===== config.mk =====
export PLATFORM = asap7
export DESIGN_NAME = fdiv_issue_ctrl
export DESIGN_NICKNAME = d
export VERILOG_FILES = /design/src/rtl/fdiv_issue_ctrl_pkg.sv /design/src/rtl/fdiv_rr_arb2.sv /design/src/rtl/fdiv_issue_ctrl.sv
export SDC_FILE = /design/constraint.sdc
export NUM_CORES = 1
export LEC_CHECK = 0
export ABC_CLOCK_PERIOD_IN_PS = 475
export BUFFER_PORTS_ARGS = -buffer_cell BUFx2_ASAP7_75t_R
export CAP_MARGIN = 25
export CORE_MARGIN = 2
export CORE_UTILIZATION = 30
export CORNER = TC
export CTS_BUF_LIST = BUFx2_ASAP7_75t_R BUFx4_ASAP7_75t_R BUFx8_ASAP7_75t_R
export CTS_CLUSTER_DIAMETER = 15
export CTS_CLUSTER_SIZE = 14
export DETAILED_ROUTE_END_ITERATION = 10
export PLACE_DENSITY_LB_ADDON = 0.05
export SLEW_MARGIN = 25
export SYNTH_ARGS = -nofsm -noshare
export SYNTH_HDL_FRONTEND = slang
export SYNTH_SLANG_ARGS = --single-unit

===== constraint.sdc =====
# times in ps, capacitances in fF
create_clock -name clk -period 475 [get_ports clk]
set_input_delay 95 -clock clk [delete_from_list [all_inputs] [get_ports clk]]
set_output_delay 95 -clock clk [all_outputs]
set_load 3 [all_outputs]

===== src/rtl/fdiv_issue_ctrl_pkg.sv =====
// Shared definitions for the divider front end: the controller state encoding,
// canonical special-value results, and rounding-mode codes.
package fdiv_issue_ctrl_pkg;

  typedef enum logic [1:0] {
    IDLE = 2'd0,
    WAIT = 2'd1,
    RESP = 2'd2
  } divState_e;

  localparam logic [31:0] QNAN    = 32'h7FC0_0000;
  localparam logic [31:0] POS_INF = 32'h7F80_0000;

  typedef enum logic [1:0] {
    RM_NEAREST_EVEN = 2'd0,
    RM_TO_ZERO      = 2'd1,
    RM_TO_POS_INF   = 2'd2,
    RM_TO_NEG_INF   = 2'd3
  } roundMode_e;

  // When both requesters are valid, the one that did not win last time wins now.
  function automatic logic rrPick(input logic [1:0] valid, input logic lastGrant);
    if (valid == 2'b11) return ~lastGrant;
    return valid[1];
  endfunction

endpackage


===== src/rtl/fdiv_rr_arb2.sv =====
// Two-way round-robin arbiter. The grant is combinational; the history bit
// only advances when the owner of this arbiter strobes update on a handshake.
module fdiv_rr_arb2
  import fdiv_issue_ctrl_pkg::*;
(
  input  logic       clk,
  input  logic       rst,
  input  logic [1:0] reqValid,
  input  logic       update,
  output logic       grant,
  output logic       grantValid
);

  logic lastGrant;

  assign grant      = rrPick(reqValid, lastGrant);
  assign grantValid = |reqValid;

  // Starting from 1 makes requester 0 the winner of the first contended round.
  always_ff @(posedge clk or posedge rst) begin
    if (rst) begin
      lastGrant <= 1'b1;
    end else if (update) begin
      lastGrant <= grant;
    end
  end

endmodule


===== src/rtl/fdiv_issue_ctrl.sv =====
// Issue controller for the pipelined divider: arbitrates two requesters, holds
// the operand bus for the full latency, and returns the result on a tagged channel.
module fdiv_issue_ctrl
  import fdiv_issue_ctrl_pkg::*;
#(
  parameter int DIV_LATENCY = 6,
  parameter int CNT_W       = 4
) (
  input  logic        clk,
  input  logic        rst,
  input  logic        req0_valid,
  output logic        req0_ready,
  input  logic [31:0] req0_a,
  input  logic [31:0] req0_b,
  input  logic [1:0]  req0_rmode,
  input  logic        req1_valid,
  output logic        req1_ready,
  input  logic [31:0] req1_a,
  input  logic [31:0] req1_b,
  input  logic [1:0]  req1_rmode,
  output logic        resp_valid,
  input  logic        resp_ready,
  output logic        resp_id,
  output logic [31:0] resp_result,
  output logic        resp_error,
  output logic        resp_overflow,
  output logic [31:0] div_a,
  output logic [31:0] div_b,
  output logic [1:0]  div_round_mode,
  input  logic [31:0] div_result,
  input  logic        div_error,
  input  logic        div_overflow,
  output logic        busy
);

  divState_e        state;
  divState_e        stateNext;
  logic [CNT_W-1:0] cnt;
  logic             grant;
  logic             grantValid;
  logic             accept;
  logic             capture;
  logic             respDone;

  fdiv_rr_arb2 uArb (
    .clk       (clk),
    .rst       (rst),
    .reqValid  ({req1_valid, req0_valid}),
    .update    (accept),
    .grant     (grant),
    .grantValid(grantValid)
  );

  // Ready is offered only to the current winner, so valid&&ready reduces to grantValid.
  assign accept     = (state == IDLE) && grantValid;
  assign capture    = (state == WAIT) && (cnt == CNT_W'(1));
  assign respDone   = (state == RESP) && resp_ready;
  assign req0_ready = accept && !grant;
  assign req1_ready = accept && grant;
  assign busy       = (state != IDLE);

  always_ff @(posedge clk or posedge rst) begin
    if (rst) begin
      state <= IDLE;
    end else begin
      state <= stateNext;
    end
  end

  always_comb begin
    stateNext = state;
    case (state)
      IDLE:    if (accept)   stateNext = WAIT;
      WAIT:    if (capture)  stateNext = RESP;
      RESP:    if (respDone) stateNext = IDLE;
      default:               stateNext = IDLE;
    endcase
  end

  // Operands are written only on acceptance, so they stay put through WAIT and
  // keep the last values while idle; the divider's final stage reads them live.
  always_ff @(posedge clk or posedge rst) begin
    if (rst) begin
      div_a          <= '0;
      div_b          <= '0;
      div_round_mode <= '0;
      cnt            <= '0;
      resp_valid     <= 1'b0;
      resp_id        <= 1'b0;
      resp_result    <= '0;
      resp_error     <= 1'b0;
      resp_overflow  <= 1'b0;
    end else begin
      if (accept) begin
        div_a          <= grant ? req1_a     : req0_a;
        div_b          <= grant ? req1_b     : req0_b;
        div_round_mode <= grant ? req1_rmode : req0_rmode;
        resp_id        <= grant;
        cnt            <= CNT_W'(DIV_LATENCY);
      end else if (state == WAIT) begin
        cnt <= cnt - CNT_W'(1);
      end
      if (capture) begin
        resp_result   <= div_result;
        resp_error    <= div_error;
        resp_overflow <= div_overflow;
        resp_valid    <= 1'b1;
      end else if (respDone) begin
        resp_valid <= 1'b0;
      end
    end
  end

endmodule

==> results.md, run 1 <==
* I/O pins at 276
* Worst-margin pin slew at 205 ps
* M3 WL at 843 um
* CTS Buf Count at 9
* Largest fanout on the critical path at 35
* Tot GR Track Use at 0.0701
* Placed Cells at 883
* Fmax at 2410 MHz
* Setup tns final at 0 ps
* WL/cell at 2.47 um
* Netlist cell types at 23
* Rel. slew slack at 0.358
* Fin. max-slew vios at 0
* Worst skew pair latency at 68 ps
* Post-CTS Setup Inserts at 0
* Synth area leaders: DFFASRHQNx1, AO222x2, INVx1, OA21x2, NAND2x1
* Die width at 19.3 um
* Area share of the largest cell type after synthesis at 0.590
* Critical path class: flip-flop to primary output
* Post-synthesis adder-cell area fraction at 0
* Pin count of the biggest net entering global routing at 67
* Fillers at 1194
* DRC Markers at 0
* Clk slew on worst S/H paths at 33 ps
* Antenna Nets Post-Route at 0
* Design Power at 1.38 mW
* Pwr/cell area at 14100 nW/um^2
* Total gr overflow at 0
* Worst Path Arrival at 319 ps
* CTS sink count at 109
* Initial DRC count at 161
* Die height at 19.3 um
* Status: finished, final reports clean
* Peak VDD IR at 2.96 mV
* Hold Crit Class: input pin to flip-flop
* Hold Buf Count CTS at 0
* Setup ws final at 60.6 ps
* Final count of hold timing violations at 0
* Endpoints failing setup at 0
* M4 WL at 369 um
* Tcrit/Tclk final at 0.872
* Port Buf Inserts at 275
* Post-synthesis sequential area ratio at 0.590
* DP HPWL at 1770 um
* Core area at 225 sq um
* Biggest area consumer among synthesized cells: DFFASRHQNx1
* ANT cells at 0
* Routed WL at 2220 um
* Kind of end point of the critical path: primary output
* H-tree Lvls at 3
* Simple-gate share of the synthesized area at 0.0643
* Via/cell ratio at 6.29
* Pre-CTS setup slack at 124 ps
* Yosys warns at 1
* CTS max path bufs at 2
* Post-synthesis xor/xnor area fraction at 0.00458
* P_leak at 61.3 nW
* Vias in the first global route at 5415
* First-pass GRT wire length at 3220 um
* Wire length on M2 at 735 um
* Vias at 5654
* CP required at 380 ps
* Clk Tree Root Cell: BUFx4
* Largest family of logic cells by synthesized area: compound AO/OA/AOI/OAI gates
* Post_cts resized at 0
* Max cap viols at 0
* Initial Utilization at 0.311
* Drt first pass iters at 4
* FP Rows at 55
* Setup repair after global routing missed its margin: false
* CTS tree: built
* GPL Wtd Cong at 0.564
* Area after DPL at 96.2 sq um
* Final min period at 414 ps
* Die Area at 372 sq um
* Syn Inst Count at 413
* P&R area growth vs syn at 39.6%
* #FFs+latches synth at 109
* Fin cells at 899
* Share of layout cells above drive strength 1 at 0.521
* Compound-cell area share of the yosys netlist at 0.229
* Final instance area at 97.8 sq um
* Final net count at 955
* Crit start category: flip-flop
* Worst Skew at 5.26 ps
* Cell Area, Synth at 70.0 sq um
* Syn avg cell area at 0.170 sq um
==> cell type report <==
cell class | count | area, sq um | area share
Inverter | 110 | 4.86 | 0.0497
Timing Repair Buffer | 283 | 21.2 | 0.217
Multi-Input combinational cell | 162 | 20.8 | 0.213
Sequential cell | 109 | 41.3 | 0.423
Clock inverter | 7 | 0.612 | 0.00626
Tap cell | 110 | 3.21 | 0.0328
Tie cell | 109 | 4.77 | 0.0488
Clock buffer | 9 | 0.919 | 0.00939
==> synthesized netlist by cell type, drive strengths merged <==
cell       number
NAND2          38
AO21            5
OA21           36
AO222          66
INV           110
AND4            1
XOR2            2
AND5            1
TIEHI           1
OAI21           1
DFFASRHQN     109
BUF            31
AND2            3
OR3             2
OA211           2
AND3            2
OR5             1
NOR2            2
==> report_power, final <==
part / switching (mW) / internal [mW]
Combinational: 0.364 / 0.356
Sequential: 0.0628 / 0.459
Clock: 0.0949 / 0.0417
Total: 0.522 / 0.857
==> metal layers <==
metal / GRT usage / up-vias / part of all wire
M1: - / 2055 / -
M2: 0.134 / 2961 / 0.33
M3: 0.111 / 454 / 0.38
M4: 0.0577 / 184 / 0.17
M5: 0.0515 / 0 / 0.12
M6: 0 / 0 / 0
M7: 0 / - / 0
==> kinds of logic after synthesis <==
| family | Yosys count |
|---|---|
| buffers and inverters | 141 |
| AND/OR/NAND/NOR | 50 |
| XOR/XNOR | 2 |
| AO/OA/AOI/OAI | 110 |
| flip-flops | 109 |
| other | 1 |
==> metrics by stage <==
step	utilization	hold slack [ps]
global route	0.434	38.5
CTS	0.434	41.2
finish	0.434	44.5
detailed placement	0.427	57.8
global placement	0.425	57.1
floorplan	-	55.1
==> layout by cell type (no fill, tap or decap), types with 3 or more instances in the layout <==
cell type	synthesis	final
BUFx4	0	9
BUFx2	12	275
INVx1	109	108
AO222x2	66	66
OA21x2	36	36
BUFx3	15	4
INVx2	1	3
INVx4	0	3
TIEHIx1	1	109
AO21x1	5	4
DFFASRHQNx1	109	109
NAND2x1	38	38
==> worst paths after layout <==
kind | from | end | slack, ps | cells past startpoint
worst max register to register | state[1] | resp_result[30] | 135 | 5
worst max-delay path | state[1] | req1_ready | 61 | 3
worst min register to register | resp_valid | resp_valid | 56 | 1
max in group asynchronous | rst | div_a[12] | 297 | 3
worst min-delay path | div_result[26] | resp_result[26] | 45 | 2
min in group asynchronous | rst | div_a[28] | 49 | 2
==> flip-flops by register name, indices dropped and copies added (netlist names) <==
name	count
resp_error	1
div_a	32
resp_id	1
div_b	32
resp_overflow	1
resp_result	32
resp_valid	1
cnt	4
uArb.lastGrant	1
div_round_mode	2
state	2
==> critical path: stages, from the launching register on <==
cell and delay, ps:
DFFASRHQNx1 86, AND2x4 35, OA211x2 80, BUFx2 49
(Power assumes the default switching activity.)
==> run 2, diff against run 1 <==
--- a/config.mk
+++ b/config.mk
@@ -8,6 +8,8 @@
 export ABC_CLOCK_PERIOD_IN_PS = 475
 export BUFFER_PORTS_ARGS = -buffer_cell BUFx2_ASAP7_75t_R
 export CAP_MARGIN = 25
+export CELL_PAD_IN_SITES_DETAIL_PLACEMENT = 1
+export CELL_PAD_IN_SITES_GLOBAL_PLACEMENT = 1
 export CORE_MARGIN = 2
 export CORE_UTILIZATION = 30
 export CORNER = TC
==> results.md, run 2 (synthesized netlist as in run 1, its figures left out) <==
* CTS tree: built
* Die height at 19.3 um
* Worst Path Arrival at 271 ps
* CTS max path bufs at 2
* Routed WL at 2330 um
* R2r setup slk at 134 ps
* Fin Hold WS at 34.0 ps
* Worst skew pair latency at 68 ps
* P_leak at 61.3 nW
* Sequential share of power at 0.376
* Largest fanout on the critical path at 8
* Worst R2R Start: state[1]
* Setup ws final at 109 ps
* I/O pins at 276
* Endpoints failing setup at 0
* Fillers at 1501
* CTS sink count at 109
* Final net count at 955
* Total gr overflow at 0
* Port Buf Inserts at 275
* Fin. max-slew vios at 0
* Tcrit/Tclk final at 0.770
* Crit start category: flip-flop
* Via/cell ratio at 6.36
* Clk slew on worst S/H paths at 33 ps
* DRC Markers at 0
* Hold Buf Count CTS at 0
* Core area at 225 sq um
* Post-CTS Setup Inserts at 0
* Die width at 19.3 um
* Vias in the first global route at 5627
* Switch share at 0.374
* Worst Skew at 6.23 ps
* M3 WL at 861 um
* Biggest regs: div_a x32, div_b x32, resp_result x32
* Most common cell after layout, fill and taps aside: BUFx2
* Tot GR Track Use at 0.0730
* FP Rows at 55
* GPL Wtd Cong at 0.554
* Net Sw Power at 0.520 mW
* Final count of hold timing violations at 0
* DP HPWL at 1850 um
* CP required at 380 ps
* Setup repair after global routing missed its margin: false
* Critical path class: flip-flop to primary output
* Critical Path Start: state[1]
* Setup tns final at 0 ps
* Wire length on M2 at 788 um
* Comb pwr share at 0.517
* Pin count of the biggest net entering global routing at 92
* Antenna Nets Post-Route at 0
* Initial DRC count at 102
* Pwr/cell area at 14200 nW/um^2
* Kind of end point of the critical path: primary output
* Clock power frac at 0.106
* Rel. slew slack at 0.430
* Post_cts resized at 0
* Vias at 5714
* Drt first pass iters at 4
* Commonest cells after routing, fill and taps aside: BUFx2, DFFASRHQNx1, TIEHIx1
* ANT cells at 0
* Share of layout cells above drive strength 1 at 0.521
* First-pass GRT wire length at 3340 um
* Pre-CTS setup slack at 145 ps
* CTS Buf Count at 9
* Worst-margin pin slew at 182 ps
* Initial Utilization at 0.311
* H-tree Lvls at 3
* Clk Tree Root Cell: BUFx4
* Pint at 0.870 mW
* M4 WL at 343 um
* Max cap viols at 0
* P&R area growth vs syn at 39.8%
* Design Power at 1.39 mW
* Hold Crit Class: input pin to async pin
* WL/cell at 2.59 um
* Peak VDD IR at 2.78 mV
* Status: finished, final reports clean
* Fmax at 2740 MHz
* Die Area at 372 sq um
* Final min period at 366 ps
[run 2: cell types whose count changed in the layout (fill, tap and decap cells not counted)]
cell    previous run  this run
BUFx10             0         1
BUFx12             1         0
BUFx2            275       276
BUFx3              4         5
BUFx6f             2         1
BUFx8              0         2
INVx2              3         1
INVx3              1         2
INVx4              3         1
INVx5              0         1
INVx6              2         1
[run 2: per-stage QoR]
| stage | utilization | area (sq um) | std cells |
|---|---|---|---|
| 3_3_place_gp | 0.424 | 95.6 | 881 |
| 3_5_place_dp | 0.427 | 96.2 | 883 |
| 6_report | 0.434 | 97.9 | 899 |
| 5_1_grt | 0.434 | 97.9 | 899 |
| 2_1_floorplan | - | 74.8 | 521 |
| 4_1_cts | 0.434 | 97.9 | 899 |
[run 2: worst paths after layout]
check                                  to  cells past startpoint
setup / recovery               req1_ready                      3
hold / removal                  div_a[31]                      2
setup reg to reg                div_a[12]                      4
hold reg to reg                resp_valid                      1
max in group asynchronous       div_b[18]                      3
min in group clk           resp_result[4]                      2
[run 2: metal layers]
metal  vias up  GRT usage  share of wire
M5           2     0.0611           0.14
M2        3042      0.141           0.34
M6           0          0              0
M1        2055          -              -
M7           -          0              0
M3         423      0.118           0.37
M4         192     0.0488           0.15
[run 2: final cells by class]
type                       instances  area (sq um)  area share
sequential                       109          41.3       0.422
timing repair buffer             283          21.2       0.216
multi-input combinational        162          20.8       0.213
inverter                         110          4.86      0.0496
tie                              109          4.77      0.0487
tap                              110          3.21      0.0328
clock buffer                      12          1.34      0.0137
clock inverter                     4         0.379     0.00387
[run 2: worst max-delay path, cell delays in order, from the launching register on]
cell,delay [ps]
DFFASRHQNx1,86
AND2x4,35
OA211x2,49
BUFx2,31
[run 2: power by group through the flow]
stage                     clock network (mW)  registers (mW)  logic [mW]
after floorplan                            0           0.525       0.521
after global placement                     0           0.532       0.718
after detailed placement                   0           0.533       0.731
after CTS                              0.153           0.524       0.732
after global routing                   0.160           0.531       0.757
final                                  0.148           0.523       0.720
==> run 3, diff against run 2 <==
--- a/config.mk
+++ b/config.mk
@@ -5,7 +5,7 @@
 export SDC_FILE = /design/constraint.sdc
 export NUM_CORES = 1
 export LEC_CHECK = 0
-export ABC_CLOCK_PERIOD_IN_PS = 475
+export ABC_CLOCK_PERIOD_IN_PS = 360
 export BUFFER_PORTS_ARGS = -buffer_cell BUFx2_ASAP7_75t_R
 export CAP_MARGIN = 25
 export CELL_PAD_IN_SITES_DETAIL_PLACEMENT = 1
==> constraint.sdc (replaced) <==
# times in ps, capacitances in fF
create_clock -name clk -period 360 [get_ports clk]
set_input_delay 72 -clock clk [delete_from_list [all_inputs] [get_ports clk]]
set_output_delay 72 -clock clk [all_outputs]
set_load 3 [all_outputs]
==> results.md, run 3 (synthesized netlist as in run 1, its figures left out) <==
* Port Buf Inserts at 275
* Tot GR Track Use at 0.0751
* CP max-delay cell: DFFASRHQNx1
* Setup repair after global routing missed its margin: false
* Kind of end point of the critical path: primary output
* Final net count at 961
* Clk Tree Root Cell: BUFx4
* Fin Hold WS at 20.1 ps
* Top Family by Delay on Critical Path: flip-flops
* Placed Cells at 886
* Largest fanout on the critical path at 11
* Rel. slew slack at 0.473
* Die width at 19.3 um
* Pre-CTS setup slack at 62.0 ps
* First-pass GRT wire length at 3400 um
* Tcrit/Tclk final at 0.948
* Worst Skew at 4.67 ps
* P_leak at 62.2 nW
* CTS Buf Count at 9
* CTS max path bufs at 2
* Design Power at 1.84 mW
* Vias in the first global route at 5668
* Vias at 5806
* CTS sink count at 109
* CTS tree: built
* Clk slew on worst S/H paths at 33 ps
* Crit start category: flip-flop
* H-tree Lvls at 3
* Endpoints failing setup at 0
* Max cap viols at 0
* I/O pins at 276
* Initial Utilization at 0.311
* FP Rows at 55
* Peak VDD IR at 4.02 mV
* Final count of hold timing violations at 0
* Total gr overflow at 0
* Setup tns final at 0 ps
* ANT cells at 0
* Reg area at 41.3 sq um
* Pwr/cell area at 18700 nW/um^2
* P&R area growth vs syn at 40.5%
* Core area at 225 sq um
* Final min period at 341 ps
* Buf+Inv Stages, Crit Path at 1
* Fillers at 1520
* Commonest cells after routing, fill and taps aside: BUFx2, DFFASRHQNx1, TIEHIx1
* Largest stage delay, worst path at 75 ps
* Fin cells at 904
* CP required at 288 ps
* DRC Markers at 0
* GPL Wtd Cong at 0.551
* Routed WL at 2400 um
* Critical path class: flip-flop to primary output
* Worst Path Arrival at 269 ps
* Core Util, Final at 0.437
* Die height at 19.3 um
* Fin. max-slew vios at 0
* Via/cell ratio at 6.42
* CP Cell Sequence: AND2x4, OA211x2, BUFx2
* Status: finished, final reports clean
* WL/cell at 2.65 um
* Setup ws final at 18.6 ps
* Worst skew pair latency at 67 ps
* Fmax at 2930 MHz
* Area after DPL at 96.4 sq um
* Die Area at 372 sq um
* Post_cts resized at 0
* Multi-input gate area at 21.1 sq um
* DP HPWL at 1880 um
* Share of layout cells above drive strength 1 at 0.524
* Biggest regs: div_a x32, div_b x32, resp_result x32
* Most common cell after layout, fill and taps aside: BUFx2
* Initial DRC count at 121
* Hold Crit Class: input pin to flip-flop
* Drt first pass iters at 4
* Final instance area at 98.4 sq um
* Antenna Nets Post-Route at 0
* Pin count of the biggest net entering global routing at 54
* Worst-margin pin slew at 169 ps
-- run 3: per-layer routing --
metal / global-route usage / wire [um] / up-vias
M7: 0 / 0 / -
M6: 0 / 0 / 0
M5: 0.0555 / 298 / 2
M4: 0.0505 / 359 / 188
M3: 0.123 / 919 / 438
M2: 0.149 / 818 / 3106
M1: - / - / 2072
-- run 3: worst paths after layout --
kind / startpoint / to / slack, ps / cells after the start
min: div_result[13] / resp_result[13] / 20 / 2
max reg2reg: state[1] / resp_result[20] / 56 / 6
max in group asynchronous: rst / resp_result[23] / 211 / 3
min in group asynchronous: rst / div_round_mode[0] / 37 / 2
max: state[0] / req0_ready / 19 / 3
min reg2reg: resp_valid / resp_valid / 56 / 1
-- run 3: final cells by class --
class,count,share of cell area
clock buffer,11,0.0129
clock inverter,4,0.00400
inverter,110,0.0493
multi-input combinational,164,0.214
sequential,109,0.420
tap,110,0.0326
tie,109,0.0485
timing repair buffer,287,0.219
-- run 3: report_power, final --
group	leakage, nW	switching [mW]	total, mW	internal, mW
registers	19.0	0.0843	0.691	0.606
logic	41.2	0.488	0.955	0.468
clock network	2.04	0.122	0.192	0.0706
total	62.2	0.694	1.84	1.14
-- run 3: repair_timing --
item | 4_1_cts | 5_1_grt
setup buffers | 1 | 0
hold buffers | 0 | 0
endpoints found under the setup margin | 2 | 0
